--- src/rtl/layer_sched_pkg.sv ---
// Shared types and defaults for the layer scheduler: FSM state encoding,
// queued command layout and parameter defaults.
package globals_sv;

  localparam int unsigned DEPTH_DEF = 4;
  localparam int unsigned TO_W_DEF  = 16;

  typedef enum logic [2:0] {
    S_IDLE   = 3'd0,
    S_LOAD   = 3'd1,
    S_START  = 3'd2,
    S_WAIT   = 3'd3,
    S_GAP    = 3'd4,
    S_REPORT = 3'd5
  } state_e;

  typedef struct packed {
    logic       sel;
    logic [3:0] rpt;
  } cmd_t;

  // Number of runs a command asks for; one wider than rpt so 16 fits.
  function automatic logic [4:0] runs_target(input logic [3:0] rpt);
    return {1'b0, rpt} + 5'd1;
  endfunction

endpackage

--- src/rtl/layer_sched_cmd_fifo.sv ---
// Synchronous command FIFO, DEPTH entries of cmd_t, with a flush that
// outranks push and pop.
module cmd_fifo
  import globals_sv::*;
#(
  parameter int unsigned DEPTH = DEPTH_DEF
) (
  input  logic ck,
  input  logic rst,
  input  logic flush_i,
  input  logic push_i,
  input  cmd_t wdata_i,
  input  logic pop_i,
  output cmd_t rdata_o,
  output logic full_o,
  output logic empty_o
);

  localparam int unsigned AW = (DEPTH > 1) ? $clog2(DEPTH) : 1;
  localparam logic [AW:0] FULL_CNT = (AW + 1)'(DEPTH);

  cmd_t          mem_q [DEPTH];
  logic [AW-1:0] wptr_q;
  logic [AW-1:0] rptr_q;
  logic [AW:0]   cnt_q;
  logic          do_push_s;
  logic          do_pop_s;

  assign full_o    = (cnt_q == FULL_CNT);
  assign empty_o   = (cnt_q == '0);
  assign do_push_s = push_i && !full_o && !flush_i;
  assign do_pop_s  = pop_i && !empty_o && !flush_i;
  assign rdata_o   = mem_q[rptr_q];

  always_ff @(posedge ck) begin
    if (do_push_s) begin
      mem_q[wptr_q] <= wdata_i;
    end
  end

  // Pointers wrap naturally because DEPTH is a power of two.
  always_ff @(posedge ck or posedge rst) begin
    if (rst) begin
      wptr_q <= '0;
      rptr_q <= '0;
      cnt_q  <= '0;
    end else if (flush_i) begin
      wptr_q <= '0;
      rptr_q <= '0;
      cnt_q  <= '0;
    end else begin
      if (do_push_s) begin
        wptr_q <= wptr_q + AW'(1);
      end
      if (do_pop_s) begin
        rptr_q <= rptr_q + AW'(1);
      end
      case ({do_push_s, do_pop_s})
        2'b10:   cnt_q <= cnt_q + (AW + 1)'(1);
        2'b01:   cnt_q <= cnt_q - (AW + 1)'(1);
        default: cnt_q <= cnt_q;
      endcase
    end
  end

endmodule

--- src/rtl/layer_sched.sv ---
// Layer scheduler: queues host commands, drives repeated NPU start/done
// handshakes per command with a watchdog, and returns one status record each.
module layer_sched
  import globals_sv::*;
#(
  parameter int unsigned       DEPTH  = DEPTH_DEF,
  parameter int unsigned       TO_W   = TO_W_DEF,
  parameter logic [TO_W-1:0]   TO_MAX = 16'hFFFF
) (
  input  logic       ck,
  input  logic       rst,
  input  logic       cmd_valid,
  output logic       cmd_ready,
  input  logic       cmd_c1_c2_n,
  input  logic [3:0] cmd_rpt,
  input  logic       abort,
  output logic       npu_start,
  output logic       npu_c1_c2_n,
  input  logic       npu_done,
  output logic       busy,
  output logic       sts_valid,
  input  logic       sts_ready,
  output logic       sts_err,
  output logic [4:0] sts_runs
);

  state_e          state_q;
  logic            sel_q;
  logic [3:0]      rpt_q;
  logic [4:0]      run_cnt_q;
  logic [TO_W-1:0] timer_q;
  logic            done_q;
  logic            npu_start_q;
  logic            busy_q;
  logic            sts_valid_q;
  logic            sts_err_q;
  logic [4:0]      sts_runs_q;

  cmd_t            head_s;
  cmd_t            wdata_s;
  logic            full_s;
  logic            empty_s;
  logic            pop_s;
  logic            done_rise_s;
  logic [4:0]      run_cnt_d;
  logic [TO_W-1:0] timer_d;

  assign wdata_s     = '{sel: cmd_c1_c2_n, rpt: cmd_rpt};
  assign cmd_ready   = !full_s;
  assign pop_s       = (state_q == S_LOAD);
  assign done_rise_s = npu_done && !done_q;
  assign run_cnt_d   = run_cnt_q + 5'd1;
  assign timer_d     = timer_q + TO_W'(1);

  assign npu_start   = npu_start_q;
  assign npu_c1_c2_n = sel_q;
  assign busy        = busy_q;
  assign sts_valid   = sts_valid_q;
  assign sts_err     = sts_err_q;
  assign sts_runs    = sts_runs_q;

  cmd_fifo #(.DEPTH(DEPTH)) u_fifo (
    .ck      (ck),
    .rst     (rst),
    .flush_i (abort),
    .push_i  (cmd_valid),
    .wdata_i (wdata_s),
    .pop_i   (pop_s),
    .rdata_o (head_s),
    .full_o  (full_s),
    .empty_o (empty_s)
  );

  // Done history runs in every state so WAIT sees a clean rising edge.
  always_ff @(posedge ck or posedge rst) begin
    if (rst) begin
      done_q <= 1'b0;
    end else begin
      done_q <= npu_done;
    end
  end

  // Scheduler FSM with all outputs registered alongside the state.
  always_ff @(posedge ck or posedge rst) begin
    if (rst) begin
      state_q     <= S_IDLE;
      sel_q       <= 1'b1;
      rpt_q       <= 4'd0;
      run_cnt_q   <= 5'd0;
      timer_q     <= '0;
      npu_start_q <= 1'b0;
      busy_q      <= 1'b0;
      sts_valid_q <= 1'b0;
      sts_err_q   <= 1'b0;
      sts_runs_q  <= 5'd0;
    end else if (abort) begin
      state_q     <= S_IDLE;
      timer_q     <= '0;
      npu_start_q <= 1'b0;
      busy_q      <= 1'b0;
      sts_valid_q <= 1'b0;
    end else begin
      npu_start_q <= 1'b0;
      case (state_q)
        S_IDLE: begin
          if (!empty_s) begin
            state_q <= S_LOAD;
            busy_q  <= 1'b1;
          end
        end
        S_LOAD: begin
          sel_q       <= head_s.sel;
          rpt_q       <= head_s.rpt;
          run_cnt_q   <= 5'd0;
          timer_q     <= '0;
          state_q     <= S_START;
          npu_start_q <= 1'b1;
        end
        S_START: begin
          timer_q <= timer_d;
          state_q <= S_WAIT;
        end
        S_WAIT: begin
          timer_q <= timer_d;
          // A done edge beats a coincident timeout.
          if (done_rise_s) begin
            run_cnt_q <= run_cnt_d;
            if (run_cnt_d == runs_target(rpt_q)) begin
              state_q     <= S_REPORT;
              sts_valid_q <= 1'b1;
              sts_err_q   <= 1'b0;
              sts_runs_q  <= run_cnt_d;
            end else begin
              state_q <= S_GAP;
            end
          end else if (timer_d == TO_MAX) begin
            state_q     <= S_REPORT;
            sts_valid_q <= 1'b1;
            sts_err_q   <= 1'b1;
            sts_runs_q  <= run_cnt_q;
          end else begin
            state_q <= S_WAIT;
          end
        end
        S_GAP: begin
          timer_q     <= '0;
          state_q     <= S_START;
          npu_start_q <= 1'b1;
        end
        S_REPORT: begin
          if (sts_ready) begin
            state_q     <= S_IDLE;
            sts_valid_q <= 1'b0;
            busy_q      <= 1'b0;
          end
        end
        default: begin
          state_q <= S_IDLE;
          busy_q  <= 1'b0;
        end
      endcase
    end
  end

endmodule

--- config.mk ---
export PLATFORM = ihp-sg13g2
export DESIGN_NAME = layer_sched
export DESIGN_NICKNAME = d
export VERILOG_FILES = /design/src/rtl/layer_sched_pkg.sv /design/src/rtl/layer_sched_cmd_fifo.sv /design/src/rtl/layer_sched.sv
export SDC_FILE = /design/constraint.sdc
export NUM_CORES = 1
export LEC_CHECK = 0
export BUFFER_PORTS_ARGS = -buffer_cell sg13g2_buf_2
export CORE_UTILIZATION = 46
export CTS_BUF_LIST = sg13g2_buf_8
export DETAILED_ROUTE_END_ITERATION = 10
export MAX_ROUTING_LAYER = Metal4
export PLACE_DENSITY = 0.68
export SLEW_MARGIN = 0
export SYNTH_ARGS = -nofsm -noshare
export SYNTH_HDL_FRONTEND = slang
export SYNTH_SLANG_ARGS = --single-unit
--- constraint.sdc ---
create_clock -name ck -period 4.3 [get_ports ck]
set_clock_uncertainty 0.2 [all_clocks]
set_input_delay 0.215 -clock ck [delete_from_list [all_inputs] [get_ports ck]]
set_output_delay 0.215 -clock ck [all_outputs]
set_load 0.005 [all_outputs]
--- ihp-sg13g2_excerpts/config.mk ---
# From ihp-sg13g2/config.mk (excerpt)
# A value set with ?= is a default, which the design's own settings replace.
export DONT_USE_CELLS += \
sg13g2_lgcp_1 \
sg13g2_sighold \
sg13g2_slgcp_1 \
sg13g2_dfrbp_2
export CORE_MARGIN ?= 17.5
export PLACE_DENSITY ?= 0.65
export MIN_ROUTING_LAYER    ?= Metal2
export MAX_ROUTING_LAYER    ?= Metal5
--- ihp-sg13g2_excerpts/tech.lef ---
# From ihp-sg13g2/lef/sg13g2_tech.lef (excerpt)
LAYER Metal1
  TYPE ROUTING ;
  DIRECTION HORIZONTAL ;
  PITCH 0.42 ;
  WIDTH 0.16 ;
END Metal1
LAYER Metal2
  TYPE ROUTING ;
  DIRECTION VERTICAL ;
  PITCH 0.48 ;
  WIDTH 0.20 ;
END Metal2
LAYER Metal3
  TYPE ROUTING ;
  DIRECTION HORIZONTAL ;
  PITCH 0.42 ;
  WIDTH 0.20 ;
END Metal3
LAYER Metal4
  TYPE ROUTING ;
  DIRECTION VERTICAL ;
  PITCH 0.48 ;
  WIDTH 0.20 ;
END Metal4
LAYER Metal5
  TYPE ROUTING ;
  DIRECTION HORIZONTAL ;
  PITCH 0.42 ;
  WIDTH 0.20 ;
END Metal5
# From ihp-sg13g2/lef/sg13g2_stdcell.lef (excerpt)
SITE CoreSite
  CLASS CORE ;
  SIZE 0.48 BY 3.78 ;
END CoreSite
--- ihp-sg13g2_excerpts/setRC.tcl ---
# From ihp-sg13g2/setRC.tcl (excerpt)
# Resistance in kohm and capacitance in pF, per um of wire. Final timing uses extracted values instead.
set_layer_rc -layer Metal2 -resistance 2.53519E-03 -capacitance 1.69121E-04
set_layer_rc -layer Metal3 -resistance 1.54329E-03 -capacitance 1.82832E-04
set_layer_rc -layer Metal4 -resistance 6.31424E-04 -capacitance 1.66454E-04
set_layer_rc -layer Metal5 -resistance 6.84051E-04 -capacitance 8.57431E-05
set_wire_rc -signal -resistance 2.07259E-03 -capacitance 1.73072E-04
set_wire_rc -clock -resistance 2.48603E-03 -capacitance 1.44812E-04
--- ihp-sg13g2_excerpts/cells.lib ---
/* An excerpt, not the whole library; the values are those that the flow read. Cells: for some kinds
   of gate, the type with the most total area after synthesis of the first run. It also covers part
   of the worst setup path after synthesis of the first run. Some of that path's arcs have their
   delay table, with only the index points near the path's slews and loads. Of an arc's conditions,
   only those that set its delay on the path are kept. Everything else is left out. */
/* ihp-sg13g2/lib/sg13g2_stdcell_typ_1p20V_25C.lib */
library (sg13g2_stdcell_typ_1p20V_25C) {
  delay_model : table_lookup;
  capacitive_load_unit (1,pf);
  leakage_power_unit : "1pW";
  time_unit : "1ns";
  voltage_unit : "1V";
  nom_temperature : 25;
  nom_voltage : 1.2;
  operating_conditions (sg13g2_stdcell_typ_1p20V_25C) {
    process : 1;
    temperature : 25;
    voltage : 1.2;
  }
  lu_table_template (TIMING_DELAY_7x7ds1) {
    variable_1 : input_net_transition;
    variable_2 : total_output_net_capacitance;
  }
  cell (sg13g2_a21oi_2) {
    area : 14.5152;
    pin (Y) {
      direction : "output";
      function : "!((A1*A2)+B1)";
      max_capacitance : 0.6;
      timing () {
        related_pin : "A2";
        timing_sense : negative_unate;
        timing_type : combinational;
        cell_rise (TIMING_DELAY_7x7ds1) {
          index_1 ("0.0186, 0.0966");
          index_2 ("0.001, 0.0468");
          values ( \
            "0.0509954, 0.185723", \
            "0.0785486, 0.218856" \
          );
        }
      }
    }
    pin (A1) {
      direction : "input";
      capacitance : 0.00581304;
    }
    pin (A2) {
      direction : "input";
      capacitance : 0.00608028;
    }
    pin (B1) {
      direction : "input";
      capacitance : 0.00564011;
    }
  }
  cell (sg13g2_a221oi_1) {
    area : 14.5152;
    pin (Y) {
      direction : "output";
      function : "!((A1*A2)+(B1*B2)+C1)";
      max_capacitance : 0.3;
      timing () {
        related_pin : "A1";
        timing_sense : negative_unate;
        timing_type : combinational;
        when : "(A2 * B1 * !B2 * !C1)";
        cell_rise (TIMING_DELAY_7x7ds1) {
          index_1 ("0.0186, 0.0966");
          index_2 ("0.001, 0.0234, 0.039");
          values ( \
            "0.10679, 0.30735, 0.444921", \
            "0.135137, 0.3378, 0.475713" \
          );
        }
      }
    }
    pin (A1) {
      direction : "input";
      capacitance : 0.00296655;
    }
    pin (A2) {
      direction : "input";
      capacitance : 0.00300247;
    }
    pin (B1) {
      direction : "input";
      capacitance : 0.00292453;
    }
    pin (B2) {
      direction : "input";
      capacitance : 0.00302059;
    }
    pin (C1) {
      direction : "input";
      capacitance : 0.0028559;
    }
  }
  cell (sg13g2_and3_1) {
    area : 12.7008;
    pin (X) {
      direction : "output";
      function : "(A*B*C)";
      max_capacitance : 0.3;
      timing () {
        related_pin : "A";
        timing_sense : positive_unate;
        timing_type : combinational;
        cell_rise (TIMING_DELAY_7x7ds1) {
          index_1 ("0.0186, 0.0966");
          index_2 ("0.001, 0.0234, 0.039");
          values ( \
            "0.0899004, 0.165508, 0.209471", \
            "0.1217, 0.197818, 0.242069" \
          );
        }
      }
    }
    pin (A) {
      direction : "input";
      capacitance : 0.00253572;
    }
    pin (B) {
      direction : "input";
      capacitance : 0.00251441;
    }
    pin (C) {
      direction : "input";
      capacitance : 0.00252248;
    }
  }
  cell (sg13g2_buf_8) {
    area : 23.5872;
    pin (X) {
      direction : "output";
      function : "A";
      max_capacitance : 2.4;
      timing () {
        related_pin : "A";
        timing_sense : positive_unate;
        timing_type : combinational;
        cell_rise (TIMING_DELAY_7x7ds1) {
          index_1 ("0.0186, 0.0966");
          index_2 ("0.001, 0.1872");
          values ( \
            "0.0558704, 0.128711", \
            "0.0936785, 0.167695" \
          );
        }
      }
    }
    pin (A) {
      direction : "input";
      capacitance : 0.00856578;
    }
  }
  cell (sg13g2_dfrbpq_1) {
    area : 48.9888;
    cell_leakage_power : 510.516;
    pin (Q) {
      direction : "output";
      function : "IQ";
      max_capacitance : 0.3;
      timing () {
        related_pin : "CLK";
        timing_sense : non_unate;
        timing_type : rising_edge;
        cell_rise (TIMING_DELAY_7x7ds1) {
          index_1 ("0.0186, 0.0966");
          index_2 ("0.001, 0.0234");
          values ( \
            "0.156312, 0.221556", \
            "0.193883, 0.259702" \
          );
        }
      }
    }
    pin (CLK) {
      direction : "input";
      capacitance : 0.00276968;
    }
    pin (D) {
      direction : "input";
      capacitance : 0.00141962;
    }
    pin (RESET_B) {
      direction : "input";
      capacitance : 0.00508666;
    }
    ff (IQ,IQN) {
      clear : "RESET_B'";
      clocked_on : "CLK";
      next_state : "D";
    }
  }
  cell (sg13g2_mux2_1) {
    area : 18.144;
    cell_leakage_power : 246.339;
    pin (X) {
      direction : "output";
      function : "(!S*A0)+(S*A1)";
      max_capacitance : 0.3;
      timing () {
        related_pin : "S";
        timing_sense : negative_unate;
        timing_type : combinational;
        when : "(A0 * !A1)";
        cell_fall (TIMING_DELAY_7x7ds1) {
          index_1 ("0.0966, 0.174");
          index_2 ("0.001, 0.0234, 0.039");
          values ( \
            "0.171992, 0.237997, 0.274246", \
            "0.193266, 0.259153, 0.295551" \
          );
        }
      }
    }
    pin (A0) {
      direction : "input";
      capacitance : 0.00278055;
    }
    pin (A1) {
      direction : "input";
      capacitance : 0.00288461;
    }
    pin (S) {
      direction : "input";
      capacitance : 0.00505031;
    }
  }
  cell (sg13g2_o21ai_1) {
    area : 9.072;
    cell_leakage_power : 126.64;
    pin (Y) {
      direction : "output";
      function : "!((A1+A2)*B1)";
      max_capacitance : 0.3;
    }
    pin (A1) {
      direction : "input";
      capacitance : 0.00337155;
    }
    pin (A2) {
      direction : "input";
      capacitance : 0.0033406;
    }
    pin (B1) {
      direction : "input";
      capacitance : 0.00320963;
    }
  }
  cell (sg13g2_xor2_1) {
    area : 14.5152;
    pin (X) {
      direction : "output";
      function : "(A^B)";
      max_capacitance : 0.3;
      timing () {
        related_pin : "A";
        timing_sense : non_unate;
        timing_type : combinational;
        cell_fall (TIMING_DELAY_7x7ds1) {
          index_1 ("0.0186, 0.0966");
          index_2 ("0.001, 0.0234");
          values ( \
            "0.0442517, 0.138955", \
            "0.0733045, 0.176361" \
          );
        }
      }
    }
    pin (A) {
      direction : "input";
      capacitance : 0.00574527;
    }
    pin (B) {
      direction : "input";
      capacitance : 0.00513561;
    }
  }
}
### Cells and area after synthesis of the first run, for the excerpt's cell types

Cells by type:

| library cell | count | area (sq um) |
|---|---|---|
| dfrbpq_1 | 66 | 3,233.3 |
| mux2_1 | 29 | 526.2 |
| o21ai_1 | 36 | 326.6 |
| xor2_1 | 7 | 101.6 |
| and3_1 | 4 | 50.8 |
| a21oi_2 | 2 | 29.0 |
| a221oi_1 | 2 | 29.0 |
| buf_8 | 1 | 23.6 |
| other types (26) | 207 | 2,041.1 |
| total | 354 | 6,361.2 |

### Cell delays on the worst setup path before layout of the first run

OpenSTA, ideal clock, no wires.

| start of the path | value |
|---|---|
| path type | register to register |
| launch clock arrival | 0.0000 ns |

Arc by arc:

| library cell | arc | edge in and out | slew at the input (ns) | fanout | load (pF) | arc delay (ns) |
|---|---|---|---|---|---|---|
| dfrbpq_1 | CLK -> Q | rise -> rise | 0.0000 | 1 | 0.0087 | 0.1698 |
| buf_8 | A -> X | rise -> rise | 0.0467 | 10 | 0.0323 | 0.0818 |
| and3_1 | A -> X | rise -> rise | 0.0307 | 1 | 0.0039 | 0.1045 |
| buf_4 | A -> X | rise -> rise | 0.0366 | 6 | 0.0199 | 0.0960 |
| xor2_1 | A -> X | rise -> fall | 0.0378 | 2 | 0.0059 | 0.0727 |
| a221oi_1 | A1 -> Y | fall -> rise | 0.0782 | 3 | 0.0112 | 0.2207 |
| a21oi_2 | A1 -> Y | rise -> fall | 0.2077 | 2 | 0.0088 | 0.1096 |
| a21oi_2 | A2 -> Y | fall -> rise | 0.0759 | 4 | 0.0204 | 0.1300 |
| mux2_1 | S -> X | rise -> fall | 0.1124 | 1 | 0.0014 | 0.1776 |

| at the end point | value |
|---|---|
| arrival time | 1.1626 ns |
| data required time | 3.9782 ns |
| setup slack | 2.8156 ns |

==> results of run 1 <==
[state kept, by name (all words and copies together) (netlist names)]
register	flops
u_fifo.mem_q	20
rpt_q	4
busy	1
u_fifo.cnt_q	3
done_q	1
timer_q	16
sts_runs	5
npu_c1_c2_n	1
sts_valid	1
u_fifo.rptr_q	2
npu_start	1
state_q	3
u_fifo.wptr_q	2
run_cnt_q	5
sts_err	1
[worst max-delay path, delay by kind of cell, from the launching register on]
kind / cells / cell delay (ps)
AOI/OAI and AO/OA: 3 / 510
and+or+nand+nor: 1 / 200
xor gates and xnor gates: 1 / 120
muxes: 1 / 190
DFF: 1 / 230
buffers and inverters: 1 / 140
[worst paths after layout]
kind	cells after the start	to	start	slack, ps
worst max-delay path	7	sts_runs[1]$_DFFE_PP0P_	run_cnt_q[0]$_DFFE_PP0P_	2590
worst min-delay path	2	u_fifo.mem_q[0][1]$_DFFE_PP_	cmd_rpt[1]	9
worst max register to register	7	sts_runs[1]$_DFFE_PP0P_	run_cnt_q[0]$_DFFE_PP0P_	2590
worst min register to register	2	npu_c1_c2_n$_DFFE_PP1P_	npu_c1_c2_n$_DFFE_PP1P_	90
max in group asynchronous	4	timer_q[15]$_DFFE_PP0P_	rst	3220
min in group asynchronous	2	u_fifo.wptr_q[1]$_DFFE_PP0P_	rst	160
[report_power, final]
group | internal [W] | total [W] | switching [W]
sequential | 0.000969 | 0.00102 | 0.0000520
combinational | 0.000121 | 0.000223 | 0.000103
clock | 0.000297 | 0.000474 | 0.000177
[cells by family after synthesis]
family	Yosys count
buffers and inverters	26
DFF	66
other	1
muxes	35
and+or+nand+nor	152
xor gates and xnor gates	21
AOI/OAI and AO/OA	53
[per-layer routing]
metal | up-vias | routed length [um]
Metal2 | 1199 | 5590
Metal1 | 1417 | -
Metal4 | 0 | 177
Metal5 | - | 0
Metal3 | 28 | 4300
[synth_stat cells (3+ instances only)]
cell type | number | area (um^2)
sg13g2_and2_1 | 7 | 63.5
sg13g2_a21o_1 | 3 | 38.1
sg13g2_nand3_1 | 15 | 136
sg13g2_xor2_1 | 7 | 102
sg13g2_mux4_1 | 5 | 191
sg13g2_buf_2 | 3 | 27.2
sg13g2_inv_1 | 12 | 65.3
sg13g2_nand2b_1 | 13 | 118
sg13g2_nor2b_1 | 10 | 90.7
sg13g2_buf_1 | 8 | 58.1
sg13g2_and3_1 | 4 | 50.8
sg13g2_xnor2_1 | 14 | 203
sg13g2_and4_1 | 3 | 43.5
sg13g2_a22oi_1 | 3 | 32.5
sg13g2_nand4_1 | 7 | 76.2
sg13g2_nor4_1 | 4 | 43.5
sg13g2_nor2_1 | 40 | 290
sg13g2_nand2_1 | 27 | 196
sg13g2_o21ai_1 | 36 | 327
sg13g2_nor3_1 | 12 | 109
sg13g2_dfrbpq_1 | 66 | 3230
sg13g2_a21oi_1 | 7 | 63.5
sg13g2_mux2_1 | 29 | 526
sg13g2_nand3b_1 | 3 | 38.1
[final cells by class]
class	instances	area share
timing repair buffer	43	0.0547
multi-input combinational	261	0.403
sequential	66	0.447
clock inverter	14	0.0105
inverter	12	0.00903
clock buffer	17	0.0554
tie	20	0.0201
[through the flow]
stage	util	setup slack, ps	instance area [um^2]
floorplan	-	2820	6500
global placement	0.503	2680	6680
detailed placement	0.503	2610	6680
CTS	0.545	2590	7230
global route	0.545	2450	7230
finish	0.545	2590	7230
[timing repair]
action,in CTS,in global routing
hold buffers,5,0
hold endpoints to repair,9,0
endpoints found under the setup margin,0,0
==> flow_results.xml, run 1 <==
<?xml version="1.0" encoding="UTF-8"?>
<metrics>
  <group name="clocking">
    <metric name="cts_repair_resize_count" unit="">0</metric>
    <metric name="tritoncts.num_buffers" unit="">17</metric>
    <metric name="tritoncts" unit="">done</metric>
    <metric name="cts.path.max_buffers" unit="">2</metric>
    <metric name="clock_latency_on_the_worst_skew_pair" unit="ps">220</metric>
    <metric name="clock_slew_seen_by_the_registers_of_the_worst_setup_and_hold_paths" unit="ps">30</metric>
    <metric name="cts.htree.levels" unit="">4</metric>
    <metric name="cts_setup_buffers" unit="">0</metric>
    <metric name="clkSinkCount" unit="">66</metric>
    <metric name="clock_tree.root_cell" unit="">sg13g2_buf_8</metric>
  </group>
  <group name="route">
    <metric name="finalWirelength" unit="mm">10.1</metric>
    <metric name="drc" unit="">0</metric>
    <metric name="routed-via-count" unit="">2644</metric>
    <metric name="wl_per_cell" unit="um">23.2</metric>
    <metric name="routed_via_density" unit="">6.11</metric>
    <metric name="drt_pre_antenna_iters" unit="">4</metric>
    <metric name="first_iter_violations" unit="">133</metric>
    <metric name="ant_nets" unit="">0</metric>
  </group>
  <group name="grt">
    <metric name="number_of_antenna_violations_at_the_first_check_in_global_routing" unit="">0</metric>
    <metric name="grt_first_pass_wirelength" unit="mm">17.1</metric>
    <metric name="grt_most_used_layer" unit="">Metal2</metric>
    <metric name="grt_overflow_total" unit="">0</metric>
    <metric name="grtUsagemetal3" unit="">0.0955</metric>
    <metric name="metal2_usage" unit="">0.168</metric>
    <metric name="grt_start_max_net_pins" unit="">17</metric>
    <metric name="first_global_vias" unit="">2832</metric>
    <metric name="metal4_usage" unit="">0</metric>
    <metric name="grt_usage" unit="">0.0885</metric>
  </group>
  <group name="die">
    <metric name="floorplan.die.height" unit="um">153</metric>
    <metric name="core-area" unit="mm^2">0.0133</metric>
    <metric name="start_util" unit="">0.479</metric>
    <metric name="floorplan.die_area" unit="mm^2">0.0233</metric>
    <metric name="die-width" unit="um">153</metric>
    <metric name="ios" unit="">22</metric>
    <metric name="well_taps" unit="">0</metric>
    <metric name="rows" unit="">30</metric>
  </group>
  <group name="logic_synthesis">
    <metric name="synth.ff_latch_count" unit="">66</metric>
    <metric name="post_synth_and_or_nand_nor_area_fraction" unit="">0.213</metric>
    <metric name="synth_cell_type_count" unit="">34</metric>
    <metric name="synth_comb_area_leader" unit="">simple AND/OR/NAND/NOR gates</metric>
    <metric name="synthesis.area_per_instance" unit="um^2">18.0</metric>
    <metric name="syn_area" unit="mm^2">0.00636</metric>
    <metric name="muxShareOfSynthArea" unit="">0.116</metric>
    <metric name="synth.yosys.seq_area_share" unit="">0.508</metric>
    <metric name="compound_gate_fraction_of_synth_area" unit="">0.0816</metric>
    <metric name="synth_top_flop_cell" unit="">sg13g2_dfrbpq_1</metric>
    <metric name="synthesis.yosys.warnings" unit="">1</metric>
    <metric name="synth_xor_area_frac" unit="">0.0479</metric>
    <metric name="netlist_instances" unit="">354</metric>
  </group>
  <group name="sta">
    <metric name="tightest_slew" unit="ps">429</metric>
    <metric name="grt_setup_unrepaired" unit="">false</metric>
    <metric name="pins_over_their_fanout_limit" unit="">1</metric>
    <metric name="timing.fmax" unit="MHz">586</metric>
    <metric name="setup-tns-final" unit="ps">0</metric>
    <metric name="max-slew-margin-rel" unit="">0.829</metric>
    <metric name="hold_viol_final" unit="">0</metric>
    <metric name="setup-violations-final" unit="">0</metric>
    <metric name="final.period_utilization" unit="">0.397</metric>
    <metric name="post-route-min-period" unit="ps">1710</metric>
    <metric name="whs" unit="ps">9.25</metric>
    <metric name="final_max_slew_viol_count" unit="">0</metric>
  </group>
  <group name="cells_and_area">
    <metric name="filler_cell_count" unit="">737</metric>
    <metric name="final_nets" unit="">432</metric>
    <metric name="antenna_diode_count" unit="">0</metric>
    <metric name="area.sequential" unit="mm^2">0.00323</metric>
    <metric name="layoutNonFillerInstCount" unit="">433</metric>
    <metric name="mostFrequentLayoutCell" unit="">sg13g2_dfrbpq_1</metric>
    <metric name="area_used_by_multi_input_combinational_logic" unit="mm^2">0.00292</metric>
    <metric name="area_growth" unit="%">13.7</metric>
    <metric name="drive_gt1_frac" unit="">0.0993</metric>
    <metric name="mostFrequentLayoutCells" unit="">66 x sg13g2_dfrbpq_1, 40 x sg13g2_nor2_1, 36 x sg13g2_o21ai_1, 29 x sg13g2_mux2_1, 27 x sg13g2_nand2_1</metric>
  </group>
  <group name="place">
    <metric name="dp.cells" unit="">397</metric>
    <metric name="globalplace.congestion" unit="">0.574</metric>
    <metric name="placement.io_buffers" unit="">21</metric>
    <metric name="dpl.hpwl" unit="mm">7.49</metric>
  </group>
  <group name="setup_path">
    <metric name="critPathRequiredTime" unit="ps">4200</metric>
    <metric name="cp_slowest_stage_delay" unit="ps">250</metric>
    <metric name="timing.critical_path.from_type" unit="">flop</metric>
    <metric name="crit_chain" unit="">buf_1, and3_1, xor2_1, a221oi_1, a21oi_2, a21oi_2, mux2_1</metric>
    <metric name="worst_path_max_delay_cell" unit="">sg13g2_a221oi_1</metric>
    <metric name="worstSetupPathType" unit="">flop to flop</metric>
    <metric name="worst_setup_path_end_kind" unit="">flop</metric>
    <metric name="timing.critical_path.arrival" unit="ps">1610</metric>
    <metric name="critical_path.max_fanout" unit="">6</metric>
    <metric name="cpMostUsedCell" unit="">sg13g2_a21oi_2</metric>
  </group>
  <group name="min_path">
    <metric name="worst_hold_path_type" unit="">input port to flop</metric>
  </group>
  <group name="power">
    <metric name="ir_worst_vdd" unit="V">0.00318</metric>
    <metric name="p_per_area" unit="mW/mm^2">238</metric>
    <metric name="fin_total_pwr" unit="W">0.00172</metric>
    <metric name="cellLeakagePower" unit="nW">413</metric>
  </group>
  <group name="job">
    <metric name="max-cap-violations" unit="">0</metric>
  </group>
  <group name="status">
    <metric name="outcome" unit="">finished with violations</metric>
    <metric name="failed_checks" unit="">max-fanout violations</metric>
  </group>
</metrics>
No activity file was read; power rests on OpenSTA's default activity.
==> run 2: changes to the inputs <==
- ABC_AREA: not set -> 1
- clock period: 4.3 -> 1.75 ns (I/O delays scaled with it)
==> run 2 against run 1 <==
Compared with the run above: the run still ends with max-fanout violations unresolved; area after synthesis is 4.6% lower; final cell count is 17% higher; largest cell class unchanged; sequential power grew to 2.6 times the previous value; wire length is 8.0% lower; global-route usage is 0.48 points lower; hold slack better by 80 ps; sequential share of layout area is 0.43 points higher; sequential cell count stayed put; critical endpoint is now sts_err$_DFFE_PP0P_.
==> flow_results.xml, run 2 <==
<?xml version="1.0" encoding="UTF-8"?>
<metrics>
  <group name="route">
    <metric name="finalWirelength" unit="mm">9.26</metric>
    <metric name="metal4WireLength" unit="um">63</metric>
    <metric name="routed_via_density" unit="">5.38</metric>
    <metric name="wl_per_cell" unit="um">18.3</metric>
    <metric name="drt-metal2-wl" unit="mm">5.20</metric>
    <metric name="drc" unit="">0</metric>
    <metric name="first_iter_violations" unit="">146</metric>
    <metric name="routed-via-count" unit="">2720</metric>
    <metric name="ant_nets" unit="">0</metric>
    <metric name="drt_pre_antenna_iters" unit="">4</metric>
    <metric name="sum_of_metal3_wire_segment_lengths_after_detailed_routing" unit="mm">4.00</metric>
  </group>
  <group name="logic_synthesis">
    <metric name="synth.largest_area_cell" unit="">sg13g2_dfrbpq_1</metric>
    <metric name="synth.area.top_cells" unit="">sg13g2_dfrbpq_1 53%, sg13g2_o21ai_1 9.4%, sg13g2_nand2_1 7.8%</metric>
    <metric name="synthesis.area_per_instance" unit="um^2">15.0</metric>
    <metric name="synthesis.yosys.warnings" unit="">1</metric>
    <metric name="synth.ff_latch_count" unit="">66</metric>
    <metric name="synth_top_flop_cell" unit="">sg13g2_dfrbpq_1</metric>
    <metric name="syn_area" unit="mm^2">0.00607</metric>
    <metric name="synth.most_common_cell" unit="">sg13g2_dfrbpq_1</metric>
    <metric name="synth.top_cell.area_share" unit="">0.533</metric>
    <metric name="muxShareOfSynthArea" unit="">0.00897</metric>
    <metric name="synth.yosys.seq_area_share" unit="">0.533</metric>
    <metric name="compound_gate_fraction_of_synth_area" unit="">0.126</metric>
    <metric name="synth_xor_area_frac" unit="">0.0335</metric>
    <metric name="synth_cell_type_count" unit="">27</metric>
    <metric name="synth_comb_area_leader" unit="">simple AND/OR/NAND/NOR gates</metric>
    <metric name="netlist_instances" unit="">405</metric>
    <metric name="post_synth_and_or_nand_nor_area_fraction" unit="">0.224</metric>
    <metric name="synth_commonest_cells" unit="">66 x sg13g2_dfrbpq_1, 65 x sg13g2_nand2_1, 63 x sg13g2_o21ai_1</metric>
  </group>
  <group name="clocking">
    <metric name="tritoncts.num_buffers" unit="">17</metric>
    <metric name="cts.htree.levels" unit="">4</metric>
    <metric name="tritoncts" unit="">done</metric>
    <metric name="clock_tree.root_cell" unit="">sg13g2_buf_8</metric>
    <metric name="clkSinkCount" unit="">66</metric>
    <metric name="clock_slew_seen_by_the_registers_of_the_worst_setup_and_hold_paths" unit="ps">30</metric>
    <metric name="clock_latency_on_the_worst_skew_pair" unit="ps">220</metric>
    <metric name="cts.path.max_buffers" unit="">2</metric>
  </group>
  <group name="sta">
    <metric name="timing.fmax" unit="MHz">629</metric>
    <metric name="finalWorstSetupSlack" unit="ps">159</metric>
    <metric name="max-slew-margin-rel" unit="">0.861</metric>
    <metric name="final.period_utilization" unit="">0.909</metric>
    <metric name="setup-tns-final" unit="ps">0</metric>
    <metric name="post-route-min-period" unit="ps">1590</metric>
    <metric name="setup-violations-final" unit="">0</metric>
    <metric name="pins_over_their_fanout_limit" unit="">1</metric>
    <metric name="tightest_slew" unit="ps">347</metric>
    <metric name="grt_setup_unrepaired" unit="">false</metric>
    <metric name="final_max_slew_viol_count" unit="">0</metric>
    <metric name="hold_viol_final" unit="">0</metric>
  </group>
  <group name="cells_and_area">
    <metric name="antenna_diode_count" unit="">0</metric>
    <metric name="area.sequential" unit="mm^2">0.00323</metric>
    <metric name="final_nets" unit="">505</metric>
    <metric name="mostFrequentLayoutCells" unit="">75 x sg13g2_inv_1, 66 x sg13g2_dfrbpq_1, 65 x sg13g2_nand2_1, 63 x sg13g2_o21ai_1, 44 x sg13g2_nor2_1</metric>
    <metric name="drive_gt1_frac" unit="">0.111</metric>
    <metric name="largest_reg_flops" unit="">20</metric>
    <metric name="registers_with_the_most_flip_flops" unit="">u_fifo.mem_q: 20 flops, timer_q: 16 flops</metric>
    <metric name="mostFrequentLayoutCell" unit="">sg13g2_inv_1</metric>
    <metric name="area_growth" unit="%">18.1</metric>
    <metric name="registers.top_by_ff_count" unit="">u_fifo.mem_q</metric>
    <metric name="area_used_by_multi_input_combinational_logic" unit="mm^2">0.00238</metric>
    <metric name="filler_cell_count" unit="">726</metric>
  </group>
  <group name="grt">
    <metric name="grt_overflow_total" unit="">0</metric>
    <metric name="grt_first_pass_wirelength" unit="mm">15.6</metric>
    <metric name="grt_start_max_net_pins" unit="">17</metric>
    <metric name="number_of_antenna_violations_at_the_first_check_in_global_routing" unit="">0</metric>
    <metric name="first_global_vias" unit="">2865</metric>
    <metric name="grt_usage" unit="">0.0838</metric>
  </group>
  <group name="setup_path">
    <metric name="critical_path.max_fanout" unit="">6</metric>
    <metric name="worstSetupPathType" unit="">flop to flop</metric>
    <metric name="timing.critical_path.from_type" unit="">flop</metric>
    <metric name="critPathRequiredTime" unit="ps">1650</metric>
    <metric name="worst_setup_path_end_kind" unit="">flop</metric>
    <metric name="timing.critical_path.arrival" unit="ps">1490</metric>
    <metric name="reg2reg_depth" unit="">13</metric>
  </group>
  <group name="min_path">
    <metric name="worst_hold_path_type" unit="">flop to flop</metric>
    <metric name="timing.hold.worst_path_depth" unit="">2</metric>
  </group>
  <group name="die">
    <metric name="floorplan.die.height" unit="um">150</metric>
    <metric name="ios" unit="">22</metric>
    <metric name="well_taps" unit="">0</metric>
    <metric name="core-area" unit="mm^2">0.0130</metric>
    <metric name="floorplan.die_area" unit="mm^2">0.0225</metric>
    <metric name="rows" unit="">30</metric>
    <metric name="start_util" unit="">0.468</metric>
    <metric name="die-width" unit="um">150</metric>
  </group>
  <group name="job">
    <metric name="max-cap-violations" unit="">0</metric>
  </group>
  <group name="status">
    <metric name="failed_checks" unit="">max-fanout violations</metric>
    <metric name="outcome" unit="">finished with violations</metric>
  </group>
  <group name="place">
    <metric name="globalplace.congestion" unit="">0.567</metric>
    <metric name="pre_cts_ws" unit="ps">69.0</metric>
    <metric name="placement.io_buffers" unit="">21</metric>
    <metric name="dpl.hpwl" unit="mm">7.03</metric>
  </group>
  <group name="power">
    <metric name="ir_worst_vdd" unit="V">0.0127</metric>
    <metric name="cellLeakagePower" unit="nW">399</metric>
    <metric name="p_per_area" unit="mW/mm^2">636</metric>
  </group>
</metrics>
[run 2: cell type report]
| cell class | count | share of cell area |
|---|---|---|
| Tie cell | 20 | 0.0203 |
| Clock buffer | 17 | 0.0560 |
| Timing Repair Buffer | 61 | 0.0828 |
| Inverter | 61 | 0.0463 |
| Clock inverter | 14 | 0.0106 |
| Sequential cell | 66 | 0.451 |
| Multi-Input combinational cell | 267 | 0.333 |
[run 2: cells by family after synthesis]
| family | after synthesis |
|---|---|
| XOR/XNOR | 14 |
| multiplexers | 3 |
| AND/OR/NAND/NOR | 167 |
| buffers and inverters | 71 |
| other | 1 |
| flip-flops | 66 |
| AO/OA/AOI/OAI | 83 |
[run 2: critical path: stages, from the launching register on]
cell             delay (ps)
sg13g2_dfrbpq_1         240
sg13g2_nand2_2           70
sg13g2_nor2_2            70
sg13g2_nand2_1           90
sg13g2_xnor2_1          130
sg13g2_nand3b_1         110
sg13g2_nor2_1            90
sg13g2_nand2_2           80
sg13g2_nand2_2           50
sg13g2_nand2_2           60
sg13g2_nor2_2            90
sg13g2_buf_2            110
sg13g2_nand2_1           50
sg13g2_o21ai_1           40
[run 2: metrics by stage]
stage | cells | util | power [W] | hold WS [ps] | instance area [um^2]
floorplan | 424 | - | 0.00316 | -80.3 | 6210
global placement | 461 | 0.501 | 0.00337 | -15.4 | 6480
detailed placement | 461 | 0.501 | 0.00339 | -14.3 | 6480
CTS | 502 | 0.550 | 0.00459 | 91.1 | 7130
global route | 506 | 0.553 | 0.00479 | 102 | 7170
finish | 506 | 0.553 | 0.00456 | 89.5 | 7170
[run 2: path summary, 6_finish.rpt]
path	start	endpoint	slack (ps)
max	timer_q[0]$_DFFE_PP0P_	sts_err$_DFFE_PP0P_	160
min	sts_valid$_DFFE_PP0P_	sts_valid$_DFFE_PP0P_	90
max reg2reg	timer_q[0]$_DFFE_PP0P_	sts_err$_DFFE_PP0P_	160
min reg2reg	sts_valid$_DFFE_PP0P_	sts_valid$_DFFE_PP0P_	90
max in group asynchronous	rst	u_fifo.wptr_q[0]$_DFFE_PP0P_	570
min in group asynchronous	rst	rpt_q[1]$_DFFE_PP0P_	320
[run 2: report_power, final]
part / switching (W) / total, W / internal [W]
combinational: 0.000385 / 0.000702 / 0.000317
sequential: 0.000140 / 0.00268 / 0.00254
clock: 0.000441 / 0.00117 / 0.000729
[run 2: routing by layer]
metal	part of all wire	global-route usage
Metal4	0.0068	0
Metal3	0.43	0.0976
Metal2	0.56	0.150
Metal5	0	-
[run 2: what timing repair did]
| item | 4_1_cts | 5_1_grt |
|---|---|---|
| resized for setup | 0 | 1 |
| setup buffers | 0 | 4 |
| setup endpoints to repair | 0 | 5 |
| hold buffers | 10 | 0 |
| hold endpoints to repair | 30 | 0 |
==> run 3: changes to the inputs <==
- CORE_UTILIZATION: 46 -> 48
- PLACE_DENSITY: 0.68 -> 0.7
==> run 3 against run 2 <==
Compared with the run above: the flow still finishes with violations (max-fanout violations); first-iteration DRC count increased by 3.4%; sequential cell count unchanged; utilization increased by 2.8 points; global-route usage increased by 0.097 points; largest cell class unchanged.
==> flow_results.xml, run 3 (same netlist as run 2, synthesis figures left out) <==
<?xml version="1.0" encoding="UTF-8"?>
<metrics>
  <group name="route">
    <metric name="drt_pre_antenna_iters" unit="">4</metric>
    <metric name="drc" unit="">0</metric>
    <metric name="ant_nets" unit="">0</metric>
    <metric name="finalWirelength" unit="mm">8.95</metric>
    <metric name="first_iter_violations" unit="">151</metric>
    <metric name="routed-via-count" unit="">2755</metric>
    <metric name="routed_via_density" unit="">5.49</metric>
    <metric name="wl_per_cell" unit="um">17.8</metric>
  </group>
  <group name="place">
    <metric name="pre_cts_ws" unit="ps">107</metric>
    <metric name="dpl.hpwl" unit="mm">6.79</metric>
    <metric name="globalplace.congestion" unit="">0.558</metric>
    <metric name="placement.io_buffers" unit="">21</metric>
    <metric name="placed_area" unit="mm^2">0.00649</metric>
  </group>
  <group name="sta">
    <metric name="final.period_utilization" unit="">0.905</metric>
    <metric name="hold_viol_final" unit="">0</metric>
    <metric name="timing.fmax" unit="MHz">631</metric>
    <metric name="finalWorstSetupSlack" unit="ps">166</metric>
    <metric name="pins_over_their_fanout_limit" unit="">1</metric>
    <metric name="post-route-min-period" unit="ps">1580</metric>
    <metric name="tightest_slew" unit="ps">246</metric>
    <metric name="setup-violations-final" unit="">0</metric>
    <metric name="whs" unit="ps">16.9</metric>
    <metric name="setup-tns-final" unit="ps">0</metric>
    <metric name="final_max_slew_viol_count" unit="">0</metric>
    <metric name="max-slew-margin-rel" unit="">0.902</metric>
    <metric name="grt_setup_unrepaired" unit="">false</metric>
  </group>
  <group name="setup_path">
    <metric name="r2r_setup_slack" unit="ps">170</metric>
    <metric name="terminus_of_the_critical_flop_to_flop_path" unit="">sts_err$_DFFE_PP0P_</metric>
    <metric name="worstSetupPathType" unit="">flop to flop</metric>
    <metric name="worst_setup_path_end_kind" unit="">flop</metric>
    <metric name="timing.critical_path.from_type" unit="">flop</metric>
    <metric name="worst_r2r_startpoint" unit="">timer_q[1]$_DFFE_PP0P_</metric>
    <metric name="critPathRequiredTime" unit="ps">1650</metric>
    <metric name="reg2reg_depth" unit="">13</metric>
    <metric name="critical_path.max_fanout" unit="">4</metric>
    <metric name="timing.critical_path.arrival" unit="ps">1480</metric>
  </group>
  <group name="grt">
    <metric name="number_of_antenna_violations_at_the_first_check_in_global_routing" unit="">0</metric>
    <metric name="metal4_usage" unit="">0.000852</metric>
    <metric name="grtUsagemetal3" unit="">0.0988</metric>
    <metric name="first_global_vias" unit="">2794</metric>
    <metric name="metal2_usage" unit="">0.150</metric>
    <metric name="grt_most_used_layer" unit="">Metal2</metric>
    <metric name="grt_start_max_net_pins" unit="">17</metric>
    <metric name="grt_overflow_total" unit="">0</metric>
    <metric name="grt_usage" unit="">0.0847</metric>
    <metric name="grt_first_pass_wirelength" unit="mm">15.2</metric>
  </group>
  <group name="clocking">
    <metric name="clock_latency_on_the_worst_skew_pair" unit="ps">220</metric>
    <metric name="clock_tree.root_cell" unit="">sg13g2_buf_8</metric>
    <metric name="clkSinkCount" unit="">66</metric>
    <metric name="clock_slew_seen_by_the_registers_of_the_worst_setup_and_hold_paths" unit="ps">30</metric>
    <metric name="cts.htree.levels" unit="">4</metric>
    <metric name="cts.path.max_buffers" unit="">2</metric>
    <metric name="tritoncts.num_buffers" unit="">17</metric>
    <metric name="tritoncts" unit="">done</metric>
  </group>
  <group name="die">
    <metric name="start_util" unit="">0.495</metric>
    <metric name="floorplan.die_area" unit="mm^2">0.0217</metric>
    <metric name="ios" unit="">22</metric>
    <metric name="well_taps" unit="">0</metric>
    <metric name="die-width" unit="um">147</metric>
    <metric name="floorplan.die.height" unit="um">147</metric>
    <metric name="rows" unit="">29</metric>
    <metric name="core-area" unit="mm^2">0.0123</metric>
  </group>
  <group name="cells_and_area">
    <metric name="mostFrequentLayoutCell" unit="">sg13g2_inv_1</metric>
    <metric name="post-route-cell-area" unit="mm^2">0.00712</metric>
    <metric name="area_growth" unit="%">17.3</metric>
    <metric name="antenna_diode_count" unit="">0</metric>
    <metric name="filler_cell_count" unit="">673</metric>
    <metric name="largest_reg_flops" unit="">20</metric>
    <metric name="final_nets" unit="">501</metric>
    <metric name="drive_gt1_frac" unit="">0.116</metric>
    <metric name="mostFrequentLayoutCells" unit="">75 x sg13g2_inv_1, 65 x sg13g2_nand2_1, 65 x sg13g2_dfrbpq_1, 63 x sg13g2_o21ai_1, 44 x sg13g2_nor2_1</metric>
    <metric name="registers_with_the_most_flip_flops" unit="">u_fifo.mem_q: 20 flops, timer_q: 16 flops</metric>
    <metric name="registers.top_by_ff_count" unit="">u_fifo.mem_q</metric>
  </group>
  <group name="power">
    <metric name="cellLeakagePower" unit="nW">354</metric>
    <metric name="p_per_area" unit="mW/mm^2">636</metric>
    <metric name="ir_worst_vdd" unit="V">0.00681</metric>
    <metric name="fin_total_pwr" unit="W">0.00453</metric>
  </group>
  <group name="status">
    <metric name="outcome" unit="">finished with violations</metric>
    <metric name="failed_checks" unit="">max-fanout violations</metric>
  </group>
  <group name="job">
    <metric name="max-cap-violations" unit="">0</metric>
  </group>
  <group name="min_path">
    <metric name="worst_hold_path_type" unit="">input port to async pin</metric>
  </group>
</metrics>
[run 3: cell count changes in the layout (fill, tap and decap cells not counted)]
cell	before	now
sg13g2_dfrbpq_1	66	65
sg13g2_dfrbpq_2	0	1
sg13g2_buf_2	24	25
sg13g2_buf_1	26	23
sg13g2_dlygate4sd3_1	10	8
[run 3: layout make-up]
| cell class | instances | area, um^2 | area share |
|---|---|---|---|
| inverter | 61 | 332 | 0.0466 |
| timing repair buffer | 57 | 548 | 0.0769 |
| sequential | 66 | 3240 | 0.454 |
| clock buffer | 17 | 401 | 0.0563 |
| tie | 20 | 145 | 0.0204 |
| multi-input combinational | 267 | 2380 | 0.335 |
| clock inverter | 14 | 76.2 | 0.0107 |
[run 3: worst max-delay path, stage by stage (launching register included)]
cell	delay [ps]
sg13g2_dfrbpq_1	210
sg13g2_nand2_2	70
sg13g2_nor2_2	70
sg13g2_nand3_1	160
sg13g2_nor3_2	110
sg13g2_nand3_1	130
sg13g2_nand2_2	60
sg13g2_nand2_2	60
sg13g2_nand2_2	40
sg13g2_nand2_2	60
sg13g2_nor2_2	90
sg13g2_buf_2	110
sg13g2_nand2_1	50
sg13g2_o21ai_1	40
[run 3: layer usage]
metal   vias up  routed length, um
Metal5        -                  0
Metal4        0                211
Metal3       40               3980
Metal2     1195               4760
Metal1     1520                  -
[run 3: where the power goes]
part	internal [W]	switching [W]
registers	0.00255	0.000150
logic	0.000313	0.000370
clock network	0.000729	0.000423
[run 3: worst max-delay path by stage]
stage | to | startpoint | slack (ps) | cells after the start
after CTS | sts_runs[0]$_DFFE_PP0P_ | timer_q[0]$_DFFE_PP0P_ | 100 | 13
after floorplan | sts_runs[1]$_DFFE_PP0P_ | timer_q[0]$_DFFE_PP0P_ | 210 | 13
final | sts_err$_DFFE_PP0P_ | timer_q[1]$_DFFE_PP0P_ | 170 | 13
after detailed placement | sts_runs[3]$_DFFE_PP0P_ | timer_q[0]$_DFFE_PP0P_ | 110 | 13
after global routing | sts_err$_DFFE_PP0P_ | timer_q[2]$_DFFE_PP0P_ | 7 | 13
after global placement | sts_runs[4]$_DFFE_PP0P_ | timer_q[0]$_DFFE_PP0P_ | 160 | 13
[run 3: timing repair]
item,in CTS,in global routing
setup endpoints to repair,0,5
hold endpoints to repair,26,0
gates resized for setup,0,1
setup buffers,0,3
hold buffers,8,0
[run 3: metrics by stage]
| step | util | std cells |
|---|---|---|
| after CTS | 0.579 | 499 |
| after floorplan | - | 424 |
| after detailed placement | 0.529 | 460 |
| final | 0.581 | 502 |
| after global routing | 0.581 | 502 |
| after global placement | 0.529 | 460 |
